File: src/rtl/lsu_pkg.sv
// Shared definitions for the load/store sequencer: width codes, FSM states,
// size decode and lane masks.
package lsu_pkg;

    localparam logic [2:0] F3_B  = 3'b000;
    localparam logic [2:0] F3_H  = 3'b001;
    localparam logic [2:0] F3_W  = 3'b010;
    localparam logic [2:0] F3_D  = 3'b011;
    localparam logic [2:0] F3_BU = 3'b100;
    localparam logic [2:0] F3_HU = 3'b101;
    localparam logic [2:0] F3_WU = 3'b110;

    typedef enum logic [1:0] {
        ST_IDLE,
        ST_RD,
        ST_WR,
        ST_RESP
    } state_t;

    function automatic logic [3:0] size_bytes(input logic [1:0] code);
        case (code)
            2'd0:    size_bytes = 4'd1;
            2'd1:    size_bytes = 4'd2;
            2'd2:    size_bytes = 4'd4;
            default: size_bytes = 4'd8;
        endcase
    endfunction

    function automatic logic [63:0] lane_mask(input logic [1:0] code);
        case (code)
            2'd0:    lane_mask = 64'h0000_0000_0000_00FF;
            2'd1:    lane_mask = 64'h0000_0000_0000_FFFF;
            2'd2:    lane_mask = 64'h0000_0000_FFFF_FFFF;
            default: lane_mask = 64'hFFFF_FFFF_FFFF_FFFF;
        endcase
    endfunction

endpackage

File: src/rtl/lsu_align.sv
// Combinational lane logic: load extract with sign/zero extension, and the
// read-modify-write merge for partial stores.
module lsu_align
    import lsu_pkg::*;
(
    input  logic [2:0]  funct3,
    input  logic [2:0]  offset,
    input  logic [63:0] word,
    input  logic [63:0] wdata,
    output logic [63:0] load_data,
    output logic [63:0] merged
);

    logic [5:0]  shamt;
    logic [63:0] lane;
    logic [63:0] mask;

    assign shamt = {offset, 3'b000};
    assign lane  = word >> shamt;
    assign mask  = lane_mask(funct3[1:0]);

    always_comb begin
        load_data = '0;
        case (funct3)
            F3_B:    load_data = {{56{lane[7]}}, lane[7:0]};
            F3_H:    load_data = {{48{lane[15]}}, lane[15:0]};
            F3_W:    load_data = {{32{lane[31]}}, lane[31:0]};
            F3_D:    load_data = lane;
            F3_BU:   load_data = {56'b0, lane[7:0]};
            F3_HU:   load_data = {48'b0, lane[15:0]};
            F3_WU:   load_data = {32'b0, lane[31:0]};
            default: load_data = '0;
        endcase
    end

    assign merged = (word & ~(mask << shamt)) | ((wdata & mask) << shamt);

endmodule

File: src/rtl/lsu_ctrl.sv
// Load/store sequencer in front of a 64-bit-word memory; partial stores use RMW.
// Define LSU_MISALIGN_TRAP_EN to flag misaligned accesses instead of aligning them.
module lsu_ctrl #(
    parameter int MEM_LAT = 2
) (
    input  logic        clk,
    input  logic        reset,
    input  logic        req_valid,
    output logic        req_ready,
    input  logic        req_read,
    input  logic        req_write,
    input  logic [2:0]  req_funct3,
    input  logic [63:0] req_addr,
    input  logic [63:0] req_wdata,
    input  logic [4:0]  req_rd,
    output logic        mem_read,
    output logic        mem_write,
    output logic [63:0] mem_addr,
    output logic [63:0] mem_wdata,
    input  logic [63:0] mem_rdata,
    input  logic        mem_inv_addr,
    output logic        resp_valid,
    output logic [63:0] resp_data,
    output logic [4:0]  resp_rd,
    output logic        resp_err,
    output logic        stall
);
    import lsu_pkg::*;

    state_t      state, state_next;
    logic [3:0]  cnt;
    logic [2:0]  f3_q;
    logic [60:0] idx_q;
    logic [2:0]  off_q;
    logic [63:0] wdata_q;
    logic        store_q;
    logic [4:0]  rd_q;
    logic [63:0] resp_data_q;
    logic        resp_err_q;

    logic        accept;
    logic        req_err;
    logic        misalign_err;
    logic [2:0]  align_bits;
    logic [2:0]  req_off;
    logic [63:0] load_data;
    logic [63:0] merged;

    assign align_bits = 3'(size_bytes(req_funct3[1:0]) - 4'd1);

`ifdef LSU_MISALIGN_TRAP_EN
    assign misalign_err = |(req_addr[2:0] & align_bits);
    assign req_off      = req_addr[2:0];
`else
    assign misalign_err = 1'b0;
    assign req_off      = req_addr[2:0] & ~align_bits;
`endif

    assign req_ready = (state == ST_IDLE) || (state == ST_RESP);
    assign accept    = req_ready && req_valid && (req_read || req_write);
    assign req_err   = (req_funct3 == 3'b111) || (req_write && req_funct3[2]) ||
                       (req_read && req_write) || misalign_err;

    // Memory strobes decode straight from state so reset kills a pending write at once.
    assign mem_read   = (state == ST_RD);
    assign mem_write  = (state == ST_WR);
    assign mem_addr   = {3'b000, idx_q};
    assign mem_wdata  = (state == ST_WR) ? wdata_q : '0;
    assign resp_valid = (state == ST_RESP);
    assign resp_data  = resp_data_q;
    assign resp_err   = resp_err_q;
    assign resp_rd    = rd_q;
    assign stall      = (req_valid && (req_read || req_write) && !req_ready) ||
                        (state == ST_RD) || (state == ST_WR);

    lsu_align u_align (
        .funct3    (f3_q),
        .offset    (off_q),
        .word      (mem_rdata),
        .wdata     (wdata_q),
        .load_data (load_data),
        .merged    (merged)
    );

    always_ff @(posedge clk or posedge reset) begin
        if (reset) state <= ST_IDLE;
        else       state <= state_next;
    end

    always_comb begin
        state_next = state;
        case (state)
            ST_IDLE, ST_RESP: begin
                if (accept) begin
                    if (req_err)                    state_next = ST_RESP;
                    else if (req_read)              state_next = ST_RD;
                    else if (req_funct3[1:0] == 2'd3) state_next = ST_WR;
                    else                            state_next = ST_RD;
                end else begin
                    state_next = ST_IDLE;
                end
            end
            ST_RD: begin
                if (cnt == 4'd1)
                    state_next = (store_q && !mem_inv_addr) ? ST_WR : ST_RESP;
            end
            ST_WR:   state_next = ST_RESP;
            default: state_next = ST_IDLE;
        endcase
    end

    // Datapath: capture on accept, sample memory on the last RD cycle and in WR.
    always_ff @(posedge clk or posedge reset) begin
        if (reset) begin
            cnt         <= '0;
            f3_q        <= '0;
            idx_q       <= '0;
            off_q       <= '0;
            wdata_q     <= '0;
            store_q     <= 1'b0;
            rd_q        <= '0;
            resp_data_q <= '0;
            resp_err_q  <= 1'b0;
        end else if (accept) begin
            cnt         <= 4'(MEM_LAT);
            f3_q        <= req_funct3;
            idx_q       <= req_addr[63:3];
            off_q       <= req_off;
            wdata_q     <= req_wdata;
            store_q     <= req_write;
            rd_q        <= req_rd;
            resp_data_q <= '0;
            resp_err_q  <= req_err;
        end else if (state == ST_RD) begin
            if (cnt == 4'd1) begin
                if (mem_inv_addr)  resp_err_q  <= 1'b1;
                else if (store_q)  wdata_q     <= merged;
                else               resp_data_q <= load_data;
            end else begin
                cnt <= cnt - 4'd1;
            end
        end else if (state == ST_WR) begin
            resp_err_q <= mem_inv_addr;
        end
    end

endmodule
File: config.mk
export PLATFORM = ihp-sg13g2
export DESIGN_NAME = lsu_ctrl
export DESIGN_NICKNAME = d
export VERILOG_FILES = /design/src/rtl/lsu_pkg.sv /design/src/rtl/lsu_align.sv /design/src/rtl/lsu_ctrl.sv
export SDC_FILE = /design/constraint.sdc
export NUM_CORES = 1
export LEC_CHECK = 0
export BUFFER_PORTS_ARGS = -buffer_cell sg13g2_buf_1
export CAP_MARGIN = 10
export CORE_ASPECT_RATIO = 1.2
export CORE_MARGIN = 20
export CORE_UTILIZATION = 45
export CTS_CLUSTER_SIZE = 5
export DETAILED_ROUTE_END_ITERATION = 10
export GPL_TIMING_DRIVEN = 0
export PLACE_DENSITY = 0.7
export SLEW_MARGIN = 20
export SYNTH_ARGS = -nofsm -noshare
export SYNTH_HDL_FRONTEND = slang
export SYNTH_SLANG_ARGS = --single-unit
File: constraint.sdc
create_clock -name clk -period 5.45 [get_ports clk]
set_input_delay 1.09 -clock clk [delete_from_list [all_inputs] [get_ports clk]]
set_output_delay 1.09 -clock clk [all_outputs]
set_load 0.02 [all_outputs]
Yosys cells after proc, flatten, opt, wreduce, memory -nomap -nowiden. Cells that the tools add are included.

Register bits after elaboration: 208.

Add/subtract/negate cells: 2. Equal/unequal tests: 22. Shift operators: 3. Multiplexer cells: 29. Bitwise logic cells: 6. Reduce and logical (&&, ||, !) cells: 28.

Operator list (count): two-way mux 64 bit (11); case mux 64 bit (7 select lines) (1); case mux 64 bit (3 select lines) (1); AND 64 bit (2); left shift 64 x 6 -> 64 bit (2); NOT 64 bit (1); bitwise OR 64 bit (1); right shift 64 x 6 -> 64 bit (1); equality test 3 bit, second input constant (4); two-way mux 4 bit (3); equality test 2 bit, second input constant (5); two-way mux 2 bit (5); case mux 3 bit (3 select lines) (1); AND reduction 4 bit (2); logical AND 1 bit (7); equality test 2 x 1 -> 1 bit, second input constant (3); equality test 3 x 2 -> 1 bit, second input constant (2); logical NOT 2 bit (3); logical OR 1 bit (6); two-way mux 1 bit (6); != test 2 x 1 -> 1 bit, second input constant (3); != test 3 x 1 -> 1 bit, second input constant (2); case mux 2 bit (3 select lines) (1); nonzero test 2 bit (3); 13 further kinds (14).

Depth between registers and ports, before layout. Gate-level depths: netlist of the first run.

Word-level depth: 11. Depth in mapped cells: 10. Depth with buffers taken out: 6.

Hierarchy. From an unflattened synthesis of the first run, not the netlist that was laid out.

Cell total of the unflattened synthesis: 1485. Area total of the unflattened synthesis: 25436.3 µm².

Modules (own cells, without submodules): lsu_ctrl (instances 1, cells an instance 775, area an instance 17285.8 µm², seq. area each 10189.7 µm²); lsu_align (instances 1, cells an instance 710, area an instance 8150.5 µm², seq. area each 0.0 µm²).

Worst setup path after synthesis of the first run. Ideal clock, no wire load.

Path kind: input-to-reg. From: input port req_write. To: register idx_q[10]. Setup time: 0.122 ns. Data arrival time: 1.927 ns. Setup slack: 3.401 ns. Stages on the path: 7. Path buffers: 4. Cell sequence: buf_4 -> o21ai_1 -> or2_1 -> buf_4 -> buf_4 -> buf_4 -> mux2_1.

Cells in the longest elaborated chain, start to end: 2.

Ends and longest elaborated chain: from (decl) (line lsu_ctrl.sv:11) `input logic req_write,`; logical OR 1 bit (line lsu_ctrl.sv:60) `assign accept = req_ready && req_valid && (req_read || req_write);`; logical AND 1 bit (line lsu_ctrl.sv:60); to (signal assigned) (line lsu_ctrl.sv:127) `idx_q <= req_addr[63:3];`; to (decl) (line lsu_ctrl.sv:33) `logic [60:0] idx_q;`.

No other way between the ends. A chain may end at the register's enable or synchronous reset.

Worst setup path after layout of the first run.
From: register state[1]. To: output port mem_wdata[45].

Cells in the longest elaborated chain, start to end: 2.

Ends and longest elaborated chain: from (decl) (line lsu_ctrl.sv:30) `state_t state, state_next;`; from (signal assigned) (line lsu_ctrl.sv:87) `else state <= state_next;`; equality test 2 bit (line lsu_ctrl.sv:68) `assign mem_wdata = (state == ST_WR) ? wdata_q : '0;`; two-way mux 64 bit (line lsu_ctrl.sv:68); to (decl) (line lsu_ctrl.sv:19) `output logic [63:0] mem_wdata,`.

No other way between the ends.

==> results.sh, run 1 <==
export IMPL_status="completed"
export IMPL_metal4_usage_pct=4.41
export IMPL_synth_cells=1515
export IMPL_gr_total_overflow=0
export IMPL_ys_types=39
export IMPL_cts_resized=0
export IMPL_stdcell_area_mm2=0.0310
export IMPL_clock_sinks=208
export IMPL_final_cell_count_no_fill=2141
export IMPL_ant_nets=0
export IMPL_ys_seq_area_share_pct=41.6
export IMPL_pre_cts_slack_ns=2.47
export IMPL_cts_buffers=51
export IMPL_remaining_drc_errors=0
export IMPL_drive_above_1_share_pct=8.03
export IMPL_crit_slowest_cell="buf_1"
export IMPL_drv_fanout=0
export IMPL_drtIter0Drc=1660
export IMPL_finalPower_mw=9.63
export IMPL_grt_usage_pct=16.0
export IMPL_fill_cells=2921
export IMPL_fp_coreArea_mm2=0.0530
export IMPL_fmax_mhz=302
export IMPL_cts_tree="done"
export IMPL_ios=409
export IMPL_portBuffers=404
export IMPL_p_leak_nw=1580
export IMPL_dp_cells=2082
export IMPL_cts_hold_buffers=0
export IMPL_grt_max_degree=11
export IMPL_fin_skew_ns=0.0288
export IMPL_area_growth_pct=26.6
export IMPL_nets=2342
export IMPL_path_delay_family="buffers and inverters"
export IMPL_n_tap_cell=0
export IMPL_use_metal2_pct=36.7
export IMPL_finalSetupTns_ns=0
export IMPL_fp_dieArea_mm2=0.0747
export IMPL_place_hpwl_um=79000
export IMPL_slew_headroom_pct=83.0
export IMPL_timing_final_crit_share_pct=60.8
export IMPL_setup_ws_ns=2.14
export IMPL_synth_area_leader_cell="dfrbpq_1"
export IMPL_power_density_mw_per_mm2=311
export IMPL_hold_path_class="flip-flop to flip-flop"
export IMPL_place_area_mm2=0.0286
export IMPL_wl_per_cell_um=43.8
export IMPL_gp_congestion=0.638
export IMPL_crit_type="flip-flop to primary output"
export IMPL_regArea_mm2=0.0102
export IMPL_die_h_um=296
export IMPL_firstDrtPassIters=5
export IMPL_yosysWarnings=1
export IMPL_row_count=66
export IMPL_startpoint_type="flip-flop"
export IMPL_crit_arrival_ns=2.22
export IMPL_routed_via_density=7.31
export IMPL_top_usage_layer="Metal2"
export IMPL_multi_input_area_mm2=0.0124
export IMPL_hold_ws_ns=0.293
export IMPL_report_final_slew_viol_count=0
export IMPL_cp_max_fo=8
export IMPL_grt_pass1_wl_um=130000
export IMPL_crit_path_end_kind="primary output"
export IMPL_cts_setup_buffers=0
export IMPL_cts_clk_slew_worst_paths_ns=0.02
export IMPL_fin_util_pct=58.4
export IMPL_worstPathCellList="buf_8 > buf_1 > nor2b_1 > buf_1 > buf_1 > buf_1 > buf_1 > and2_1 > buf_1"
export IMPL_num_vias=15600
export IMPL_root_buffer="buf_8"
export IMPL_insertion_delay_ns=0.34
export IMPL_grt_util_metal3_pct=24.5
export IMPL_report_final_setup_viol=0
export IMPL_cts_htree_levels=3
export IMPL_antenna_found_initial=0
export IMPL_cts_buffer_depth=3
export IMPL_max_slew_worst_pin_slew_ns=0.427
export IMPL_rsz0062_at_grt="false"
export IMPL_max_stage_delay_ns=0.31
export IMPL_grt_pass1_vias=15100
export IMPL_ir_drop_uv=7000
export IMPL_yosysTopAreaCellShare_pct=41.6
export IMPL_worst_ep_required_time_ns=4.36
export IMPL_fin_crit_ns=3.31
export IMPL_ys_top_cells_by_area="dfrbpq_1 (42%), mux2_1 (11%), o21ai_1 (5.9%)"
export IMPL_final_hold_violation_count=0
export IMPL_postSynthAreaPerCell_um2=16.2
export IMPL_path_buf_inv=7
export IMPL_max_cap_violations=0
export IMPL_syn_cell_area_mm2=0.0245
export IMPL_crit_top_cell="buf_1"
export IMPL_dieWidth_um=253
export IMPL_ys_seq_elements=208
export IMPL_diodes=0
export IMPL_start_util_pct=46.2
export IMPL_wl_um=93700
-- path summary, 6_finish.rpt --
check / endpoint / slack (ns) / start / depth (start not counted)
min reg2reg: resp_data[2] / 0.29 / resp_data[2] / 2
min: resp_data[2] / 0.29 / resp_data[2] / 2
max in group asynchronous: idx_q[2] / 3.24 / reset / 7
max: mem_wdata[45] / 2.14 / state[1] / 9
min in group asynchronous: wdata_q[60] / 1.31 / reset / 4
max reg2reg: wdata_q[54] / 2.86 / off_q[2] / 12
-- layer usage --
metal	share of wire, %	routed length (um)
Metal2	42	39000
Metal3	43	40200
Metal4	14	13400
Metal5	1.2	1150
-- layout make-up --
class | instances | share of cell area (%)
multi-input combinational | 1119 | 40.0
sequential | 208 | 32.9
timing repair buffer | 566 | 13.2
clock buffer | 57 | 7.71
buffer | 156 | 5.55
inverter | 31 | 0.568
tie | 3 | 0.0702
clock inverter | 1 | 0.0234
-- kinds of logic (layout without fill, tap and decap cells) --
kind of cell	Yosys count	in the layout	share of synthesized area [%]
and+or+nand+nor	497	497	17.5
buffers and inverters	187	811	7.75
muxes	169	169	13.7
other	1	3	0.0296
AOI/OAI and AO/OA	449	449	19.2
xor gates and xnor gates	4	4	0.237
DFF	208	208	41.6
-- tightest hold or removal path, delay by kind of cell (launching register included) --
family | cells | cell delay, ns
DFF | 1 | 0.18
and+or+nand+nor | 1 | 0.04
AOI/OAI and AO/OA | 1 | 0.04
-- sequential cells by signal, summed over array words and instances (netlist names) --
register	flops
f3_q	3
resp_data	64
off_q	3
store_q	1
resp_err	1
wdata_q	64
idx_q	61
resp_rd	5
state	2
cnt	4
-- layout by cell type (no fill, tap or decap), types with 5 or more instances in the layout --
master / instances
buf_1: 623
dfrbpq_1: 208
nand2_1: 166
o21ai_1: 159
mux2_1: 154
a22oi_1: 102
a21oi_1: 98
and2_1: 90
nor2_1: 60
nand3_1: 59
a221oi_1: 58
buf_2: 56
buf_16: 51
buf_4: 31
a21o_1: 30
inv_1: 27
nor3_1: 21
nor2b_1: 20
nand3b_1: 20
buf_8: 18
nand2b_1: 18
or2_1: 15
mux4_1: 15
and3_1: 8
nand4_1: 7
inv_2: 5
-- cell usage after synthesis (all sizes together) --
library cell / count
a21oi: 100
a221oi: 58
tielo: 1
or2: 15
nor4: 1
nor2: 63
nand3b: 20
or3: 2
nand4: 7
nand2: 167
and4: 1
nor2b: 21
a22oi: 102
nand2b: 20
o21ai: 159
and3: 8
nor3: 22
or4: 1
xnor2: 3
dfrbpq: 208
inv: 31
xor2: 1
and2: 90
mux4: 15
mux2: 154
buf: 156
a21o: 30
nand3: 59
-- power by group --
group / internal, mW / switching (mW)
registers: 3.10 / 0.400
clock network: 1.39 / 0.573
logic: 1.65 / 2.52
total: 6.14 / 3.49
Power figures use the tool's default switching activity.
==> run 2: changes to the inputs <==
PLACE_DENSITY = 0.73   (was 0.7)
clock period = 3 ns   (was 5.45 ns; I/O delays follow)
==> run 2 against run 1 <==
Net effect:
- non-clock buffer count fell by 2
- sequential cell count did not move
- worst hold slack improved by 0.0031 ns
- clock power rose by 82%
- die area did not move
- wire length fell by 0.28%
- global-route usage fell by 0.099 points
- sequential share of layout area barely moved
- clock skew fell by 0.0046 ns
- highest routed layer unchanged
- sequential power rose by 82%
- worst setup slack got worse by 1.9 ns
==> results.sh, run 2 (synthesis results as in run 1) <==
export IMPL_holdPathStages=2
export IMPL_dieWidth_um=253
export IMPL_final_hold_violation_count=0
export IMPL_stdcell_area_mm2=0.0310
export IMPL_crit_path_end_kind="primary output"
export IMPL_cts_tree="done"
export IMPL_n_tap_cell=0
export IMPL_crit_arrival_ns=2.16
export IMPL_start_util_pct=46.2
export IMPL_p_clk_share_pct=20.4
export IMPL_die_h_um=296
export IMPL_max_cap_violations=0
export IMPL_insertion_delay_ns=0.33
export IMPL_swShare_pct=36.2
export IMPL_switchingPower_mw=6.33
export IMPL_cp_max_fo=8
export IMPL_fp_dieArea_mm2=0.0747
export IMPL_worst_ep_required_time_ns=2.40
export IMPL_grt_pass1_wl_um=130000
export IMPL_remaining_drc_errors=0
export IMPL_crit_type="flip-flop to primary output"
export IMPL_route_metal4_wl_um=14200
export IMPL_pwr_share_seq_pct=36.4
export IMPL_fmax_mhz=362
export IMPL_cts_htree_levels=3
export IMPL_report_final_slew_viol_count=0
export IMPL_grt_pass1_vias=15100
export IMPL_cts_clk_slew_worst_paths_ns=0.02
export IMPL_timing_rr_end="wdata_q[52]"
export IMPL_drv_fanout=0
export IMPL_ff2ff_path_depth=12
export IMPL_nets=2340
export IMPL_timing_final_crit_share_pct=92.0
export IMPL_fp_coreArea_mm2=0.0530
export IMPL_reg2reg_slack_ns=0.38
export IMPL_diodes=0
export IMPL_intPower_mw=11.2
export IMPL_place_hpwl_um=78700
export IMPL_finalSetupTns_ns=0
export IMPL_slew_headroom_pct=82.7
export IMPL_clock_sinks=208
export IMPL_firstDrtPassIters=5
export IMPL_grt_max_degree=9
export IMPL_cts_hold_buffers=0
export IMPL_metal3_length_um=40200
export IMPL_row_count=66
export IMPL_status="completed"
export IMPL_cts_buffer_depth=3
export IMPL_fin_crit_ns=2.76
export IMPL_portBuffers=404
export IMPL_area_growth_pct=26.6
export IMPL_drive_above_1_share_pct=8.09
export IMPL_num_vias=15500
export IMPL_wl_per_cell_um=43.7
export IMPL_hold_ws_ns=0.296
export IMPL_ios=409
export IMPL_routed_via_density=7.24
export IMPL_holdPathEnd="resp_data[10]"
export IMPL_place_area_mm2=0.0286
export IMPL_min_from="resp_data[10]"
export IMPL_gr_total_overflow=0
export IMPL_root_buffer="buf_8"
export IMPL_fin_util_pct=58.4
export IMPL_ir_drop_uv=15900
export IMPL_p_leak_nw=1590
export IMPL_antenna_found_initial=0
export IMPL_max_slew_worst_pin_slew_ns=0.433
export IMPL_multi_input_area_mm2=0.0124
export IMPL_cts_buffers=51
export IMPL_startpoint_type="flip-flop"
export IMPL_gp_congestion=0.640
export IMPL_drtIter0Drc=2001
export IMPL_hold_path_class="flip-flop to flip-flop"
export IMPL_rsz0062_at_grt="false"
export IMPL_report_final_setup_viol=0
export IMPL_p_comb_share_pct=43.1
export IMPL_ant_nets=0
export IMPL_power_density_mw_per_mm2=564
export IMPL_fill_cells=2851
export IMPL_regArea_mm2=0.0102
export IMPL_cts_setup_buffers=0
export IMPL_wl_um=93500
export IMPL_drt_metal2_wl_um=37600
export IMPL_final_common_cell="buf_1"
export IMPL_reg2reg_from="off_q[2]"
export IMPL_layout_common_cells="buf_1 (621), dfrbpq_1 (208), nand2_1 (166), o21ai_1 (159), mux2_1 (154)"
export IMPL_grt_usage_pct=15.9
export IMPL_cts_resized=0
export IMPL_fin_skew_ns=0.0242
## run 2: changes by cell type in the layout (fill, tap and decap cells not counted), sizes merged
cell and change:
buf -2
## run 2: stage by stage
stage | std cells | setup slack (ns) | total power, mW
after floorplan | 1517 | 0.404 | 10.9
after global placement | 1921 | -0.360 | 13.2
after detailed placement | 2081 | 0.526 | 13.7
after CTS | 2139 | 0.204 | 17.3
after global routing | 2139 | 0.0913 | 18.1
final | 2139 | 0.240 | 17.5
## run 2: final cells by class
class / count / area share [%]
Inverter: 31 / 0.574
Tie cell: 3 / 0.0703
Clock buffer: 57 / 7.71
Sequential cell: 208 / 32.9
Clock inverter: 1 / 0.0234
Multi-Input combinational cell: 1119 / 40.0
Timing Repair Buffer: 564 / 13.2
Buffer: 156 / 5.55
## run 2: worst max-delay path by stage
stage,startpoint,end,slack (ns)
final,state[1],mem_wdata[34],0.24
after floorplan,reset,cnt[0],0.40
after global placement,reset,wdata_q[14],-0.36
after global routing,state[1],mem_wdata[34],0.09
after detailed placement,req_read,wdata_q[19],0.53
after CTS,state[1],mem_wdata[34],0.20
## run 2: critical path, stage by stage, from the launching register on
cell      delay, ns
dfrbpq_1       0.18
buf_8          0.07
buf_1          0.16
nor2b_1        0.24
buf_1          0.20
buf_1          0.29
buf_1          0.19
buf_1          0.21
and2_1         0.14
buf_1          0.14
## run 2: power by group through the flow
stage / Clock [mW] / Combinational [mW] / Sequential [mW]
3_5_place_dp: 0 / 7.31 / 6.36
6_report: 3.57 / 7.55 / 6.37
3_3_place_gp: 0 / 6.81 / 6.35
4_1_cts: 3.57 / 7.34 / 6.35
5_1_grt: 3.67 / 7.95 / 6.46
2_1_floorplan: 0 / 4.29 / 6.59
## run 2: routing by layer
| metal | vias to the layer above | track usage (%) | share of wire (%) |
|---|---|---|---|
| Metal1 | 6879 | - | - |
| Metal2 | 7057 | 35.4 | 40 |
| Metal3 | 1360 | 24.8 | 43 |
| Metal4 | 180 | 4.93 | 15 |
| Metal5 | - | 0.179 | 1.5 |
==> run 3: changes to the inputs <==
RECOVER_POWER = 25   (was default)
==> run 3 against run 2 <==
Net effect:
- sequential share of layout area about the same
- total power about the same
- worst setup slack improved by 0.00083 ns
- final area about the same
- via count about the same
- wire length about the same
- register-to-register slack about the same
- sequential cell count unchanged
==> results.sh, run 3 (synthesis results as in run 1) <==
export IMPL_die_h_um=296
export IMPL_drv_fanout=0
export IMPL_n_tap_cell=0
export IMPL_fp_dieArea_mm2=0.0747
export IMPL_grt_usage_pct=15.9
export IMPL_cts_htree_levels=3
export IMPL_fin_skew_ns=0.0240
export IMPL_wl_per_cell_um=43.7
export IMPL_crit_type="flip-flop to primary output"
export IMPL_cts_clk_slew_worst_paths_ns=0.02
export IMPL_insertion_delay_ns=0.33
export IMPL_final_hold_violation_count=0
export IMPL_fmax_mhz=362
export IMPL_drt_metal2_wl_um=37500
export IMPL_intPower_mw=11.2
export IMPL_swShare_pct=36.2
export IMPL_cp_max_fo=8
export IMPL_wl_um=93400
export IMPL_max_stage_delay_ns=0.29
export IMPL_startpoint_type="flip-flop"
export IMPL_diodes=0
export IMPL_ir_drop_uv=15900
export IMPL_firstDrtPassIters=5
export IMPL_cts_setup_buffers=0
export IMPL_hold_path_class="flip-flop to flip-flop"
export IMPL_cts_resized=0
export IMPL_gp_congestion=0.640
export IMPL_report_final_setup_viol=0
export IMPL_clock_sinks=208
export IMPL_portBuffers=404
export IMPL_pwr_share_seq_pct=36.4
export IMPL_root_buffer="buf_8"
export IMPL_use_metal2_pct=35.4
export IMPL_setup_ws_ns=0.241
export IMPL_drtIter0Drc=2001
export IMPL_worstPathCellList="buf_8 > buf_1 > nor2b_1 > buf_1 > buf_1 > buf_1 > buf_1 > and2_1 > buf_1"
export IMPL_max_cap_violations=0
export IMPL_nets=2340
export IMPL_cts_buffers=51
export IMPL_place_hpwl_um=78700
export IMPL_crit_top_cell="buf_1"
export IMPL_pre_cts_slack_ns=0.526
export IMPL_row_count=66
export IMPL_crit_slowest_cell="buf_1"
export IMPL_power_density_mw_per_mm2=564
export IMPL_p_leak_nw=1590
export IMPL_crit_arrival_ns=2.16
export IMPL_worst_ep_required_time_ns=2.40
export IMPL_final_common_cell="buf_1"
export IMPL_grt_pass1_vias=15100
export IMPL_remaining_drc_errors=0
export IMPL_p_comb_share_pct=43.2
export IMPL_max_slew_worst_pin_slew_ns=0.435
export IMPL_metal3_length_um=40200
export IMPL_p_clk_share_pct=20.4
export IMPL_fill_cells=2851
export IMPL_report_final_slew_viol_count=0
export IMPL_crit_path_end_kind="primary output"
export IMPL_cts_hold_buffers=0
export IMPL_start_util_pct=46.2
export IMPL_grt_pass1_wl_um=130000
export IMPL_fp_coreArea_mm2=0.0530
export IMPL_slew_headroom_pct=82.6
export IMPL_rsz0062_at_grt="false"
export IMPL_switchingPower_mw=6.33
export IMPL_timing_final_crit_share_pct=92.0
export IMPL_num_vias=15500
export IMPL_layout_common_cells="buf_1 (621), dfrbpq_1 (208), nand2_1 (166), o21ai_1 (159), mux2_1 (154)"
export IMPL_antenna_found_initial=0
export IMPL_fin_util_pct=58.4
export IMPL_top_usage_layer="Metal2"
export IMPL_cts_tree="done"
export IMPL_grt_util_metal3_pct=24.8
export IMPL_area_growth_pct=26.6
export IMPL_routed_via_density=7.24
export IMPL_ios=409
export IMPL_drive_above_1_share_pct=8.04
export IMPL_metal4_usage_pct=4.93
export IMPL_grt_max_degree=9
export IMPL_fin_crit_ns=2.76
export IMPL_cts_buffer_depth=3
export IMPL_dieWidth_um=253
export IMPL_status="completed"
export IMPL_route_metal4_wl_um=14300
export IMPL_gr_total_overflow=0
export IMPL_ant_nets=0
==> run 3: changes by cell type in the layout (fill, tap and decap cells not counted) <==
cell	change
inv_1	+1
inv_2	-1
==> run 3: critical path, delay by kind of cell, from the launching register on <==
family / cells / cell delay [ns]
buf+inv: 7 / 1.26
simple gates: 2 / 0.38
flops: 1 / 0.18
==> run 3: layout make-up <==
cell class                      instances  area (um2)  share of cell area, %
Buffer                                156        1720                   5.55
Clock buffer                           57        2390                   7.71
Clock inverter                          1        7.26                 0.0234
Inverter                               31         176                  0.568
Multi-Input combinational cell       1119       12400                   40.0
Sequential cell                       208       10200                   32.9
Tie cell                                3        21.8                 0.0703
Timing Repair Buffer                  564        4090                   13.2
==> run 3: power groups by stage <==
stage / Combinational, mW / Sequential, mW / Clock (mW)
after global placement: 6.81 / 6.35 / 0
after detailed placement: 7.31 / 6.36 / 0
final: 7.55 / 6.37 / 3.57
after global routing: 7.95 / 6.46 / 3.67
after CTS: 7.34 / 6.35 / 3.57
after floorplan: 4.29 / 6.59 / 0
==> run 3: routing by layer <==
metal / up-vias / share of wire, %
Metal1: 6879 / -
Metal2: 7041 / 40
Metal3: 1368 / 43
Metal4: 189 / 15
Metal5: - / 1.5
==> run 3: worst paths after layout <==
kind	end	start	depth (start not counted)	slack, ns
worst max-delay path	mem_wdata[34]	state[1]	9	0.24
worst min-delay path	resp_data[10]	resp_data[10]	2	0.30
worst max register to register	wdata_q[52]	off_q[2]	12	0.37
worst min register to register	resp_data[10]	resp_data[10]	2	0.30
max in group asynchronous	resp_data[56]	reset	7	1.09
min in group asynchronous	resp_data[33]	reset	3	0.81
==> run 3: metrics by stage <==
stage | area [um2] | hold slack (ns) | total power [mW] | std cells | setup TNS [ns]
final | 31000 | 0.296 | 17.5 | 2139 | 0
after global routing | 31000 | 0.305 | 18.1 | 2139 | 0
after CTS | 31000 | 0.292 | 17.3 | 2139 | 0
after detailed placement | 28600 | 0.286 | 13.7 | 2081 | 0
after global placement | 27400 | 0.274 | 13.2 | 1921 | -52.11
after floorplan | 24500 | 0.272 | 10.9 | 1517 | 0
